`config.mk`:
```
export PLATFORM = asap7
export DESIGN_NAME = instr_sequencer
export DESIGN_NICKNAME = d
export VERILOG_FILES = /design/src/rtl/seq_pkg.sv /design/src/rtl/seq_watchdog.sv /design/src/rtl/instr_sequencer.sv
export SDC_FILE = /design/constraint.sdc
export NUM_CORES = 1
export LEC_CHECK = 0
export ABC_AREA = 0
export BUFFER_PORTS_ARGS = -buffer_cell BUFx4_ASAP7_75t_R
export CAP_MARGIN = 20
export CORE_MARGIN = 1
export CORE_UTILIZATION = 51
export CORNER = TC
export CTS_BUF_LIST = BUFx2_ASAP7_75t_R BUFx4_ASAP7_75t_R BUFx8_ASAP7_75t_R
export DETAILED_ROUTE_END_ITERATION = 12
export PLACE_DENSITY = 0.82
export SYNTH_ARGS = -nofsm -noshare
export SYNTH_HDL_FRONTEND = slang
export SYNTH_SLANG_ARGS = --single-unit
```
`constraint.sdc`:
```
# times in ps, capacitances in fF
create_clock -name clk -period 780 [get_ports clk]
set_input_delay 156 -clock clk [delete_from_list [all_inputs] [get_ports clk]]
set_output_delay 156 -clock clk [all_outputs]
set_load 5 [all_outputs]
```
`src/rtl/seq_pkg.sv`:
```
// rtl/seq_pkg.sv - shared state, error-code and opcode-field definitions for instr_sequencer
package seq_pkg;

    typedef enum logic [2:0] {
        IDLE,
        FETCH,
        WAIT_FETCH,
        DECODE,
        EXEC_START,
        EXEC_WAIT,
        RETIRE,
        ERR
    } seq_state_t;

    localparam logic [1:0] ERR_NONE     = 2'd0;
    localparam logic [1:0] ERR_ILLEGAL  = 2'd1;
    localparam logic [1:0] ERR_FETCH_TO = 2'd2;
    localparam logic [1:0] ERR_EXEC_TO  = 2'd3;

    localparam int OPC_LSB = 0;
    localparam int OPC_MSB = 4;
    localparam int OPC_W   = OPC_MSB - OPC_LSB + 1;

endpackage

```
`src/rtl/seq_watchdog.sv`:
```
// rtl/seq_watchdog.sv - per-phase wait-state watchdog with clear-on-entry and expiry compare
module seq_watchdog #(
    parameter int WDOG_WIDTH = 20
) (
    input  logic                  clk,
    input  logic                  rst_n,
    input  logic                  clear,
    input  logic                  run,
    input  logic [WDOG_WIDTH-1:0] limit,
    output logic                  expired
);

    logic [WDOG_WIDTH-1:0] count;
    logic [WDOG_WIDTH-1:0] elapsed;

    // elapsed includes the current cycle, so a limit of N ends the wait after N cycles
    assign elapsed = count + WDOG_WIDTH'(1);
    assign expired = run && (limit != '0) && (elapsed == limit);

    always_ff @(posedge clk) begin
        if (!rst_n || clear) begin
            count <= '0;
        end else if (run) begin
            count <= elapsed;
        end
    end

endmodule

```
`src/rtl/instr_sequencer.sv`:
```
// rtl/instr_sequencer.sv - top-level fetch/decode/execute sequencer with shared memory port arbitration
module instr_sequencer
    import seq_pkg::*;
#(
    parameter int          ADDR_WIDTH   = 16,
    parameter int          DATA_WIDTH   = 8,
    parameter int          INSTR_WIDTH  = 64,
    parameter logic [31:0] OPCODE_LEGAL = 32'h0000_003E,
    parameter logic [4:0]  STORE_OPCODE = 5'd3,
    parameter int          WDOG_WIDTH   = 20,
    parameter int          CNT_WIDTH    = 16
) (
    input  logic                   clk,
    input  logic                   rst_n,
    input  logic                   start,
    input  logic                   resume,
    input  logic                   step_mode,
    input  logic [ADDR_WIDTH-1:0]  start_pc,
    input  logic                   abort,
    input  logic                   err_clear,
    input  logic [WDOG_WIDTH-1:0]  wdog_limit,
    output logic                   pc_load,
    output logic [ADDR_WIDTH-1:0]  pc_load_val,
    output logic                   fetch_en,
    input  logic                   fetch_done,
    input  logic [INSTR_WIDTH-1:0] instr,
    input  logic [ADDR_WIDTH-1:0]  fetch_mem_addr,
    output logic [INSTR_WIDTH-1:0] ex_instr,
    output logic                   exec_start,
    output logic                   exec_abort,
    input  logic                   exec_done,
    input  logic [ADDR_WIDTH-1:0]  exec_mem_addr,
    input  logic                   exec_mem_we,
    input  logic [DATA_WIDTH-1:0]  exec_mem_wdata,
    output logic [ADDR_WIDTH-1:0]  mem_addr,
    output logic                   mem_we,
    output logic [DATA_WIDTH-1:0]  mem_wdata,
    output logic                   result_valid,
    output logic                   busy,
    output logic                   done,
    output logic                   step_done,
    output logic                   err,
    output logic [1:0]             err_code,
    output logic [CNT_WIDTH-1:0]   retired_cnt
);

    seq_state_t       state;
    logic [OPC_W-1:0] opcode;
    logic             in_wait;
    logic             wd_expired;

    assign opcode  = instr[OPC_MSB:OPC_LSB];
    assign in_wait = (state == WAIT_FETCH) || (state == EXEC_WAIT);

    seq_watchdog #(
        .WDOG_WIDTH(WDOG_WIDTH)
    ) u_watchdog (
        .clk    (clk),
        .rst_n  (rst_n),
        .clear  (!in_wait),
        .run    (in_wait),
        .limit  (wdog_limit),
        .expired(wd_expired)
    );

    always_ff @(posedge clk) begin
        if (!rst_n) begin
            state        <= IDLE;
            pc_load      <= 1'b0;
            pc_load_val  <= '0;
            fetch_en     <= 1'b0;
            ex_instr     <= '0;
            exec_start   <= 1'b0;
            exec_abort   <= 1'b0;
            result_valid <= 1'b0;
            busy         <= 1'b0;
            done         <= 1'b0;
            step_done    <= 1'b0;
            err          <= 1'b0;
            err_code     <= ERR_NONE;
            retired_cnt  <= '0;
        end else begin
            pc_load    <= 1'b0;
            fetch_en   <= 1'b0;
            exec_start <= 1'b0;
            exec_abort <= 1'b0;
            done       <= 1'b0;
            step_done  <= 1'b0;
            if (abort && state != IDLE && state != ERR) begin
                state      <= IDLE;
                busy       <= 1'b0;
                exec_abort <= 1'b1;
            end else begin
                case (state)
                    IDLE: begin
                        if (start) begin
                            state    <= FETCH;
                            busy     <= 1'b1;
                            fetch_en <= 1'b1;
                            if (!resume) begin
                                pc_load     <= 1'b1;
                                pc_load_val <= start_pc;
                                retired_cnt <= '0;
                            end
                        end
                    end
                    FETCH: state <= WAIT_FETCH;
                    WAIT_FETCH: begin
                        // a completed fetch beats a simultaneous watchdog expiry
                        if (fetch_done) begin
                            if (instr == '0) begin
                                state <= IDLE;
                                busy  <= 1'b0;
                                done  <= 1'b1;
                            end else if (!OPCODE_LEGAL[opcode]) begin
                                state    <= ERR;
                                busy     <= 1'b0;
                                err      <= 1'b1;
                                err_code <= ERR_ILLEGAL;
                            end else begin
                                state <= DECODE;
                            end
                        end else if (wd_expired) begin
                            state    <= ERR;
                            busy     <= 1'b0;
                            err      <= 1'b1;
                            err_code <= ERR_FETCH_TO;
                        end
                    end
                    DECODE: begin
                        ex_instr   <= instr;
                        state      <= EXEC_START;
                        exec_start <= 1'b1;
                    end
                    EXEC_START: state <= EXEC_WAIT;
                    EXEC_WAIT: begin
                        if (exec_done) begin
                            state <= RETIRE;
                        end else if (wd_expired) begin
                            state    <= ERR;
                            busy     <= 1'b0;
                            err      <= 1'b1;
                            err_code <= ERR_EXEC_TO;
                        end
                    end
                    RETIRE: begin
                        retired_cnt  <= retired_cnt + CNT_WIDTH'(1);
                        result_valid <= (ex_instr[OPC_MSB:OPC_LSB] != STORE_OPCODE);
                        if (step_mode) begin
                            state     <= IDLE;
                            busy      <= 1'b0;
                            step_done <= 1'b1;
                        end else begin
                            state    <= FETCH;
                            fetch_en <= 1'b1;
                        end
                    end
                    ERR: begin
                        if (err_clear) begin
                            state    <= IDLE;
                            err      <= 1'b0;
                            err_code <= ERR_NONE;
                        end
                    end
                    default: state <= IDLE;
                endcase
            end
        end
    end

    // fetch owns the port while fetching; no writes leak out while idle or in error
    always_comb begin
        mem_addr  = exec_mem_addr;
        mem_we    = exec_mem_we;
        mem_wdata = exec_mem_wdata;
        if (state == FETCH || state == WAIT_FETCH) begin
            mem_addr  = fetch_mem_addr;
            mem_we    = 1'b0;
            mem_wdata = '0;
        end else if (state == IDLE || state == ERR) begin
            mem_we = 1'b0;
        end
    end

endmodule

```
# ---- Word-level counts from Yosys, hierarchy flattened
# Memory sizes are Yosys's and may differ from the RTL's.
# Index checks and enable logic that the tools add are counted.
# Widths: inputs -> output; s select.
dict set report totals {
  ff_bits 130
  mem_bits_ro 32
  inputBits 150
  elab_cells 124
  n_memories 1
}
dict set report classes {
  addsub 2
  order_cmp 1
  eq_ne 20
  n_mux 48
  bitwise 8
  n_reduce_logical 29
}
# name depth word_bits rd rd_ports_with_merged_regs write_ports line_no
set memory_table {}
lappend memory_table {{(no name shown)} 32 1 1 0 0 instr_sequencer.sv:115} ;# end else if (!OPCODE_LEGAL[opcode]) begin
# cell count
set op_table {}
lappend op_table {{$logic_not 64->1} 1}
lappend op_table {{$mux 16} 3}
lappend op_table {{$pmux 16 s2} 1}
lappend op_table {{$mux 1} 24}
lappend op_table {{$pmux 3 s8} 1}
lappend op_table {{$mux 3} 7}
lappend op_table {{$add 20x1->20 const B} 1}
lappend op_table {{$eq 20x20->1} 1}
lappend op_table {{$reduce_bool 20->1} 1}
lappend op_table {{$add 16x1->16 const B} 1}
lappend op_table {{$mux 2} 7}
lappend op_table {{$eq 3x3->1 const B} 4}
lappend op_table {{$ne 2x2->1 const B} 5}
lappend op_table {{$ne 3x3->1 const B} 3}
lappend op_table {{$mux 8} 1}
lappend op_table {{$not 1->1} 8}
lappend op_table {{$reduce_and 4->1} 2}
lappend op_table {{$reduce_and 8->1} 1}
lappend op_table {{$reduce_or 4->1} 2}
lappend op_table {{$eq 3x2->1 const B} 2}
lappend op_table {{$lt 5x6->1 const B} 1}
lappend op_table {{$pmux 2 s3} 1}
lappend op_table {{$reduce_and 2->1} 3}
lappend op_table {{$reduce_and 6->1} 1}
lappend op_table {{18 further kinds} 26}

# ---- Longest topological paths before layout
# Gate-level depths: netlist (run 1).
dict set report depth {
  word_depth 7
  mapped_depth 10
}

# ---- Hierarchy
# A second synthesis (run 1) with hierarchy kept.
dict set report hier_totals {
  cells_unflattened 806
  area_unflattened_um2 99.144
}
# module instances cells_per_inst area_each_um2 seq_area_each_um2
set by_module_without_submodules {}
lappend by_module_without_submodules {instr_sequencer 1 632 76.778 32.076}
lappend by_module_without_submodules {seq_watchdog 1 174 22.366 5.832}

# ---- Worst setup path after synthesis (run 1)
# OpenSTA, ideal clock, no wires.
dict set report synth_timing {
  kind {input port to flip-flop}
  start {input port wdog_limit[5]}
  end {register err_code[0]}
  setup_time_ps 5.7
  t_arrival_ps 420.0
  required_time_ps 774.3
  setup_slack_ps 354.3
  cell_stages 8
  cell_sequence {OR4x1 > OR5x1 > OR5x1 > AO21x1 > AND5x1 > AND5x2 > OA211x2 > AO21x2}
}
dict set report synth_via {
  elab_chain_cells 5
  word_cells_on_any_way 7
}
# element line_no
set synth_lines {}
lappend synth_lines {{start, declared} instr_sequencer.sv:21} ;# input logic [WDOG_WIDTH-1:0] wdog_limit,
lappend synth_lines {{$reduce_bool 20->1} seq_watchdog.sv:18} ;# assign expired = run && (limit != '0) && (elapsed == limit);
lappend synth_lines {{$logic_and 1x1->1} seq_watchdog.sv:18}
lappend synth_lines {{$logic_and 1x1->1 (*)} seq_watchdog.sv:18}
lappend synth_lines {{$ne 3x2->1 (no line) or $ne 2x1->1 (tied branches)} -}
lappend synth_lines {{$reduce_and 8->1 (no line) (*)} -}
lappend synth_lines {{end signal, assigned} instr_sequencer.sv:80} ;# err_code <= ERR_NONE;
lappend synth_lines {{end signal, assigned} instr_sequencer.sv:119} ;# err_code <= ERR_ILLEGAL;
lappend synth_lines {{end signal, assigned} instr_sequencer.sv:127} ;# err_code <= ERR_FETCH_TO;
lappend synth_lines {{end, declared} instr_sequencer.sv:43} ;# output logic [1:0] err_code,
# Mark *: on every way between the ends. The rest lies on a longest branch, timed or not.
# A chain may end at the register's enable or synchronous reset.

# ---- Worst setup path after layout (run 1)
dict set report layout_timing {
  start {register state[0]}
  end {output port mem_wdata[4]}
}
dict set report layout_via {
  elab_chain_cells 3
  word_cells_on_any_way 4
}
# element line_no
set layout_lines {}
lappend layout_lines {{start, declared} instr_sequencer.sv:47} ;# seq_state_t state;
lappend layout_lines {{start signal, assigned} instr_sequencer.sv:68} ;# state <= IDLE;
lappend layout_lines {{start signal, assigned} instr_sequencer.sv:90} ;# state <= IDLE;
lappend layout_lines {{start signal, assigned} instr_sequencer.sv:97} ;# state <= FETCH;
lappend layout_lines {{$eq 3x1->1 or $eq 3x2->1 (tied branches)} instr_sequencer.sv:176} ;# if (state == FETCH || state == WAIT_FETCH) begin
lappend layout_lines {{$logic_or 1x1->1 (*)} instr_sequencer.sv:176}
lappend layout_lines {{$mux 8 (*)} instr_sequencer.sv:176}
lappend layout_lines {{end, declared} instr_sequencer.sv:37} ;# output logic [DATA_WIDTH-1:0] mem_wdata,
# Marked as above.

==> impl_metrics.json, run 1 <==
{
  "status": "completed",
  "start_util_pct": 52.1,
  "ys_types": 37,
  "min_path_type": "reg2reg",
  "cp_slowest_stage_delay_ps": 92,
  "die_area_sq_um": 248,
  "critPathLaunchType": "flop",
  "root_buffer": "BUFx4",
  "grt_util_all_layers_pct": 11.3,
  "first_global_vias": 7240,
  "final_common_cell": "BUFx4",
  "layout_common_cells": "282 x BUFx4, 130 x DFFHQNx1, 128 x INVx1",
  "fill_cells": 1041,
  "gr-total-overflow": 0,
  "synth_seq_cells": 130,
  "grt_max_degree": 129,
  "cts-htree-levels": 4,
  "multi_input_area_sq_um": 49.6,
  "yosysSeqAreaShare_pct": 39.3,
  "max_cap_violations": 0,
  "rrSetupSlack_ps": 299,
  "die_w_um": 15.7,
  "finalSetupViolCount": 0,
  "nNetsFinal": 1186,
  "synthCells": 777,
  "routed_wl_um": 2340,
  "wl_m3_um": 1040,
  "p_leak_nw": 135,
  "syn-num-nets": 927,
  "grt_pass1_wl_um": 3590,
  "slew_violations": 0,
  "finalHoldViolCount": 0,
  "syn_to_final_growth_pct": 33.8,
  "synth.avg_cell_area_sq_um": 0.124,
  "path_common_cell": "AND2x2",
  "row_count": 50,
  "period_minus_slack_ps": 553,
  "worstSkewPairLatency_ps": 78,
  "vdd_ir_drop_max_mv": 1.82,
  "routedWlPerCell_um": 2.03,
  "num_io_pins": 282,
  "dr_wl_m4_um": 276,
  "required_ps": 624,
  "crit_type": "reg2out",
  "drt-m2-wl_um": 840,
  "max-clock-path-buffers": 2,
  "max_slew_margin_pct": 20.9,
  "cts_tree": "done",
  "crit_slowest_cell": "DFFHQNx1",
  "cp.arrival_ps": 397,
  "fmax_ghz": 1.81,
  "cts_buffers": 17,
  "drtIter0Drc": 242,
  "final-seq-area_sq_um": 37.9,
  "finalCritPeriodShare_pct": 70.9,
  "dp.final_hpwl_um": 1820,
  "clkSinkCount": 130,
  "core_area_sq_um": 185,
  "drc": 0,
  "postCtsHoldBufs": 0,
  "skew_ps": 4.71,
  "drive_above_1_share_pct": 49.6,
  "tns_ps": 0,
  "firstDrtPassIters": 4,
  "synth_area_sq_um": 96.4,
  "chipHeight_um": 15.7,
  "cts_setup_buffers": 0,
  "power_per_cell_area_nw_per_um2": 5560,
  "vias_per_cell": 6.79,
  "yosysWarnings": 1,
  "cp-end-kind": "output pin",
  "rsz0062_at_grt": "false",
  "vias": 7792,
  "critPathMaxFanout": 24,
  "gp_congestion": 0.580,
  "n_antenna_cell": 0,
  "finalPower_uw": 718,
  "ctsResizeCount": 0,
  "clk_pin_slew_worst_paths_ps": 16,
  "path_cells": "INVx1, AND2x2, OAI21x1, AND2x2, BUFx4",
  "port_buffers": 281,
  "ant_nets": 0,
  "tightest_slew_ps": 253
}
-- cells in the mapped netlist, drive strengths merged --
master	instances	area share [%]
DFFHQN	130	39
INV	128	5.8
OA211	90	11
NAND2	83	7.5
AO21	49	4.5
AND2	45	4.1
BUF	42	3.5
AND3	28	2.5
OR3	26	2.4
OR4	23	2.5
XNOR2	21	3.5
NOR2	16	1.5
OA21	16	1.7
OAI21	14	1.7
OR2	13	1.2
OR5	13	1.6
XOR2	12	2.0
AND4	11	1.2
AND5	4	0.67
NAND3	3	0.50
NOR3	3	0.50
AO221	1	0.15
AO222	1	0.18
AO22	1	0.14
AO32	1	0.12
AOI211	1	0.18
AOI21	1	0.12
AOI221	1	0.21
-- per-stage QoR --
stage / hold slack (ps) / cells / cell area [sq um] / utilization [%] / setup WS (ps)
finish: 67.7 / 1148 / 129 / 69.7 / 227
global route: 70.1 / 1148 / 129 / 69.7 / 209
CTS: 67.8 / 1148 / 129 / 69.7 / 225
detailed placement: 67.4 / 1117 / 125 / 67.4 / 284
global placement: 68.6 / 1117 / 125 / 67.4 / 287
floorplan: 68.3 / 777 / 96.4 / - / 354
-- critical path, delay by kind of cell, from the launching register on --
family                 cells  cell delay, ps
AOI/OAI and AO/OA          1              72
buffers and inverters      2              69
DFF                        1              92
and+or+nand+nor            2              80
-- routing by layer --
metal,part of all wire [%],vias to the layer above,global-route usage (%)
M1,-,3145,-
M2,36,3980,24.4
M3,44,503,20.8
M4,12,164,4.82
M5,7.8,0,5.69
M6,0,0,0
M7,0,-,0
-- final cells by class --
class	instances	area share (%)
Multi-Input combinational cell	477	38.4
Sequential cell	130	29.4
Timing Repair Buffer	282	22.3
Inverter	128	4.34
Clock buffer	19	2.44
Tap cell	100	2.26
Clock inverter	12	0.802
-- cell families after synthesis --
logic type             share of synthesized area [%]
XOR/XNOR                                        5.49
buffers and inverters                           9.27
flip-flops                                      39.3
AO/OA/AOI/OAI                                   19.9
AND/OR/NAND/NOR                                 26.1
-- flip-flops by register name, indices dropped and copies added, names as in the netlist, 2 cells and up --
signal            cells
state                 3
pc_load_val          16
u_watchdog.count     20
retired_cnt          16
err_code              2
ex_instr             64
-- power by group --
part	total (mW)	internal, mW	switching (mW)
sequential	0.248	0.232	0.0163
combinational	0.304	0.148	0.156
clock	0.165	0.0841	0.0812
-- worst paths after layout --
kind                               startpoint                        to  cells after the start
max reg2reg  u_watchdog.count[0]$_SDFFE_PP0P_  err_code[1]$_SDFFE_PN0P_                      8
min reg2reg                  err$_SDFFE_PN0P_          err$_SDFFE_PN0P_                      2
min                          err$_SDFFE_PN0P_          err$_SDFFE_PN0P_                      2
max                     state[0]$_SDFFE_PP0P_              mem_wdata[4]                      5
(Power assumes the default switching activity.)
==> run 2: changes to the inputs <==
==> constraint.sdc (replaced) <==
# times in ps, capacitances in fF
create_clock -name clk -period 545 [get_ports clk]
set_input_delay 109 -clock clk [delete_from_list [all_inputs] [get_ports clk]]
set_output_delay 109 -clock clk [all_outputs]
set_load 5 [all_outputs]
==> impl_metrics.json, run 2 (synthesized netlist as in run 1, its figures left out) <==
{
  "status": "completed",
  "row_count": 50,
  "rsz0062_at_grt": "false",
  "grt_util_all_layers_pct": 11.5,
  "routed_wl_um": 2370,
  "drt-m2-wl_um": 868,
  "critPathLaunchType": "flop",
  "clkSinkCount": 130,
  "num_io_pins": 282,
  "fmax_ghz": 1.98,
  "finalPower_mw": 1.02,
  "worstSkewPairLatency_ps": 78,
  "multi_input_area_sq_um": 49.6,
  "top_register": "ex_instr",
  "vdd_ir_drop_max_mv": 2.46,
  "crit_type": "reg2out",
  "dr_wl_m4_um": 266,
  "cts-htree-levels": 4,
  "ctsResizeCount": 0,
  "nNetsFinal": 1190,
  "vias": 7845,
  "whs_ps": 60.0,
  "finalSetupViolCount": 0,
  "syn_to_final_growth_pct": 34.2,
  "routedWlPerCell_um": 2.05,
  "tightest_slew_ps": 238,
  "wl_m3_um": 1030,
  "gp_congestion": 0.570,
  "core_area_sq_um": 185,
  "finalCritPeriodShare_pct": 92.5,
  "die_w_um": 15.7,
  "cp.arrival_ps": 395,
  "port_buffers": 281,
  "grt_max_degree": 109,
  "final-seq-area_sq_um": 37.9,
  "p_leak_nw": 136,
  "cp-end-kind": "output pin",
  "tns_ps": 0,
  "clk_pin_slew_worst_paths_ps": 16,
  "max_slew_margin_pct": 25.7,
  "grt_pass1_wl_um": 3660,
  "max-clock-path-buffers": 2,
  "drtIter0Drc": 311,
  "largest_reg_flops": 64,
  "root_buffer": "BUFx4",
  "final_common_cell": "BUFx4",
  "required_ps": 436,
  "ant_nets": 0,
  "first_global_vias": 7372,
  "cts_buffers": 17,
  "slew_violations": 0,
  "finalHoldViolCount": 0,
  "power_per_cell_area_nw_per_um2": 7900,
  "fill_cells": 1023,
  "dp.final_hpwl_um": 1860,
  "die_area_sq_um": 248,
  "period_minus_slack_ps": 504,
  "n_antenna_cell": 0,
  "cts_tree": "done",
  "reg.largest.list": "ex_instr (64), u_watchdog.count (20)",
  "start_util_pct": 52.1,
  "layout_common_cells": "282 x BUFx4, 130 x DFFHQNx1, 128 x INVx1",
  "chipHeight_um": 15.7,
  "cts_setup_buffers": 0,
  "skew_ps": 4.85,
  "vias_per_cell": 6.80,
  "firstDrtPassIters": 3,
  "drc": 0,
  "postCtsHoldBufs": 0,
  "critPathMaxFanout": 24,
  "max_cap_violations": 0,
  "drive_above_1_share_pct": 49.9,
  "gr-total-overflow": 0,
  "min_path_type": "in2reg"
}
==> run 2: final timing paths <==
path,start,endpoint,slack (ps),cells past startpoint
worst max-delay path,state[0]$_SDFFE_PP0P_,mem_wdata[4],41,5
worst min-delay path,step_mode,step_done$_SDFF_PP0_,60,2
worst max register to register,u_watchdog.count[8]$_SDFFE_PP0P_,err_code[1]$_SDFFE_PN0P_,100,8
worst min register to register,err$_SDFFE_PN0P_,err$_SDFFE_PN0P_,68,2
==> run 2: critical path, stage by stage, from the launching register on <==
cell,delay (ps)
DFFHQNx1,92
INVx1,39
AND2x2,38
OAI21x1,71
AND2x2,42
BUFx4,29
==> run 2: report_power, final <==
group | switching (mW) | internal, mW | leakage, nW
clock network | 0.115 | 0.116 | 5.28
logic | 0.224 | 0.211 | 102
registers | 0.0232 | 0.332 | 28.6
==> run 2: final cells by class <==
class	instances	share of cell area, %
inverter	128	4.33
sequential	130	29.3
tap	100	2.25
multi-input combinational	477	38.3
clock inverter	13	0.823
timing repair buffer	286	22.6
clock buffer	19	2.35
==> run 2: routing by layer <==
metal	up-vias	GRT usage [%]	part of all wire, %
M6	0	0	0
M3	514	20.7	44
M2	4016	25.1	37
M1	3154	-	-
M4	161	4.82	11
M5	0	6.21	8.4
M7	-	0	0
==> run 2: stage by stage <==
step	utilization (%)	std cells	cell area [sq um]	worst slack (ps)
finish	69.9	1153	129	41.1
floorplan	-	777	96.4	123
CTS	69.9	1153	129	39.7
global route	69.9	1153	129	23.7
detailed placement	67.7	1121	125	105
global placement	67.7	1121	125	111
==> run 3: changes to the inputs <==
==> constraint.sdc (replaced) <==
# times in ps, capacitances in fF
create_clock -name clk -period 545 [get_ports clk]
set_input_delay 163.5 -clock clk [delete_from_list [all_inputs] [get_ports clk]]
set_output_delay 163.5 -clock clk [all_outputs]
set_load 5 [all_outputs]
==> impl_metrics.json, run 3 (synthesized netlist as in run 1, its figures left out) <==
{
  "gp_congestion": 0.566,
  "multi_input_area_sq_um": 49.6,
  "final-seq-area_sq_um": 37.9,
  "firstDrtPassIters": 4,
  "postCtsHoldBufs": 0,
  "tightest_slew_ps": 308,
  "max-clock-path-buffers": 2,
  "m2_usage_pct": 24.3,
  "reg.largest.list": "ex_instr (64), u_watchdog.count (20)",
  "critPathLaunchType": "flop",
  "min_path_type": "reg2reg",
  "p_leak_nw": 137,
  "cp.arrival_ps": 345,
  "crit_slowest_cell": "OAI21x1",
  "drive_above_1_share_pct": 50.0,
  "die_w_um": 15.7,
  "finalSetupViolCount": 0,
  "vias_per_cell": 6.79,
  "m3_usage_pct": 21.0,
  "rsz0062_at_grt": "false",
  "cts_setup_buffers": 0,
  "finalHoldViolCount": 0,
  "wl_m3_um": 1040,
  "vias": 7847,
  "rrSetupSlack_ps": 101,
  "skew_ps": 5.22,
  "dp.final_hpwl_um": 1860,
  "holdCritStartpoint": "err$_SDFFE_PN0P_",
  "clkSinkCount": 130,
  "routed_wl_um": 2360,
  "dr_wl_m4_um": 281,
  "fmax_ghz": 1.96,
  "required_ps": 382,
  "cts_tree": "done",
  "top_usage_layer": "M2",
  "top_register": "ex_instr",
  "clkPwrFrac_pct": 23.5,
  "port_buffers": 281,
  "tns_ps": 0,
  "cp-end-kind": "output pin",
  "drc": 0,
  "layout_common_cells": "282 x BUFx4, 130 x DFFHQNx1, 128 x INVx1",
  "root_buffer": "BUFx4",
  "chipHeight_um": 15.7,
  "path_common_cell": "AND2x2",
  "ctsResizeCount": 0,
  "die_area_sq_um": 248,
  "cts-htree-levels": 4,
  "routedWlPerCell_um": 2.04,
  "crit_type": "reg2out",
  "netSwitchingPower_uw": 372,
  "min_path_cells": 2,
  "max_cap_violations": 0,
  "num_io_pins": 282,
  "clk_pin_slew_worst_paths_ps": 17,
  "crit-reg2reg-capture": "err_code[0]$_SDFFE_PN0P_",
  "finalCritPeriodShare_pct": 93.4,
  "row_count": 50,
  "critPathMaxFanout": 24,
  "share_comb_of_total_power_pct": 43.4,
  "power_per_cell_area_nw_per_um2": 8010,
  "ant_nets": 0,
  "drtIter0Drc": 179,
  "p_int_uw": 669,
  "fill_cells": 1024,
  "cp_slowest_stage_delay_ps": 71,
  "first_global_vias": 7286,
  "status": "completed",
  "period_minus_slack_ps": 509,
  "grt_max_degree": 129,
  "start_util_pct": 52.1,
  "worstSkewPairLatency_ps": 78,
  "reg2reg_from": "u_watchdog.count[8]$_SDFFE_PP0P_",
  "drt-m2-wl_um": 848,
  "use_m4_pct": 5.16,
  "power_frac_seq_pct": 33.2,
  "grt_pass1_wl_um": 3620,
  "worstRegToRegCells": 8,
  "final_common_cell": "BUFx4",
  "largest_reg_flops": 64,
  "core_area_sq_um": 185,
  "gr-total-overflow": 0,
  "max_slew_margin_pct": 3.75,
  "final_util_pct": 70.2,
  "cts_buffers": 17,
  "nNetsFinal": 1193,
  "path_cells": "BUFx3, AND2x2, OAI21x1, AND2x2, BUFx4",
  "n_antenna_cell": 0,
  "grt_util_all_layers_pct": 11.4,
  "whs_endpoint": "err$_SDFFE_PN0P_",
  "slew_violations": 0,
  "vdd_ir_drop_max_mv": 3.32,
  "switching_share_pct": 35.8,
  "syn_to_final_growth_pct": 34.8,
  "startpoint": "state[0]$_SDFFE_PP0P_"
}
## run 3: power by group through the flow
stage | registers [mW] | logic (mW) | clock network (mW)
final | 0.345 | 0.452 | 0.244
after detailed placement | 0.356 | 0.452 | 0
after CTS | 0.345 | 0.453 | 0.247
after global routing | 0.346 | 0.469 | 0.257
after global placement | 0.356 | 0.451 | 0
after floorplan | 0.354 | 0.314 | 0
## run 3: metrics by stage
| step | power (mW) | worst slack (ps) | area, sq um | instances | hold WS, ps |
|---|---|---|---|---|---|
| final | 1.04 | 36.1 | 130 | 1156 | 68.1 |
| after detailed placement | 0.808 | 70.4 | 125 | 1124 | 68.4 |
| after global routing | 1.07 | 21.5 | 130 | 1156 | 71.9 |
| after floorplan | 0.668 | 112 | 96.4 | 777 | 68.3 |
| after CTS | 1.05 | 35.9 | 130 | 1156 | 68.4 |
| after global placement | 0.807 | 72.6 | 125 | 1124 | 68.5 |
## run 3: cell type report
cell class,instances,area share (%)
Sequential cell,130,29.2
Inverter,128,4.31
Multi-Input combinational cell,477,38.1
Clock inverter,14,1.16
Clock buffer,18,2.37
Timing Repair Buffer,289,22.6
Tap cell,100,2.24
## run 3: critical path: cells and delay by family, from the launching register on
family / cells / cell delay (ps)
AO/OA/AOI/OAI: 1 / 71
flip-flops: 1 / 53
buffers and inverters: 2 / 62
AND/OR/NAND/NOR: 2 / 75
## run 3: layer usage
metal	share of wire [%]	vias up
M4	12	167
M2	36	3986
M3	44	534
M1	-	3160
M7	0	-
M5	8.1	0
M6	0	0
## run 3: worst max path at each step
| stage | end | slack [ps] | cells after the start |
|---|---|---|---|
| final | mem_wdata[6] | 36 | 5 |
| after global routing | mem_wdata[4] | 22 | 5 |
| after CTS | mem_wdata[6] | 36 | 5 |
| after detailed placement | err_code[1]$_SDFFE_PN0P_ | 70 | 9 |
| after global placement | err_code[0]$_SDFFE_PN0P_ | 73 | 9 |
| after floorplan | err_code[0]$_SDFFE_PN0P_ | 112 | 8 |
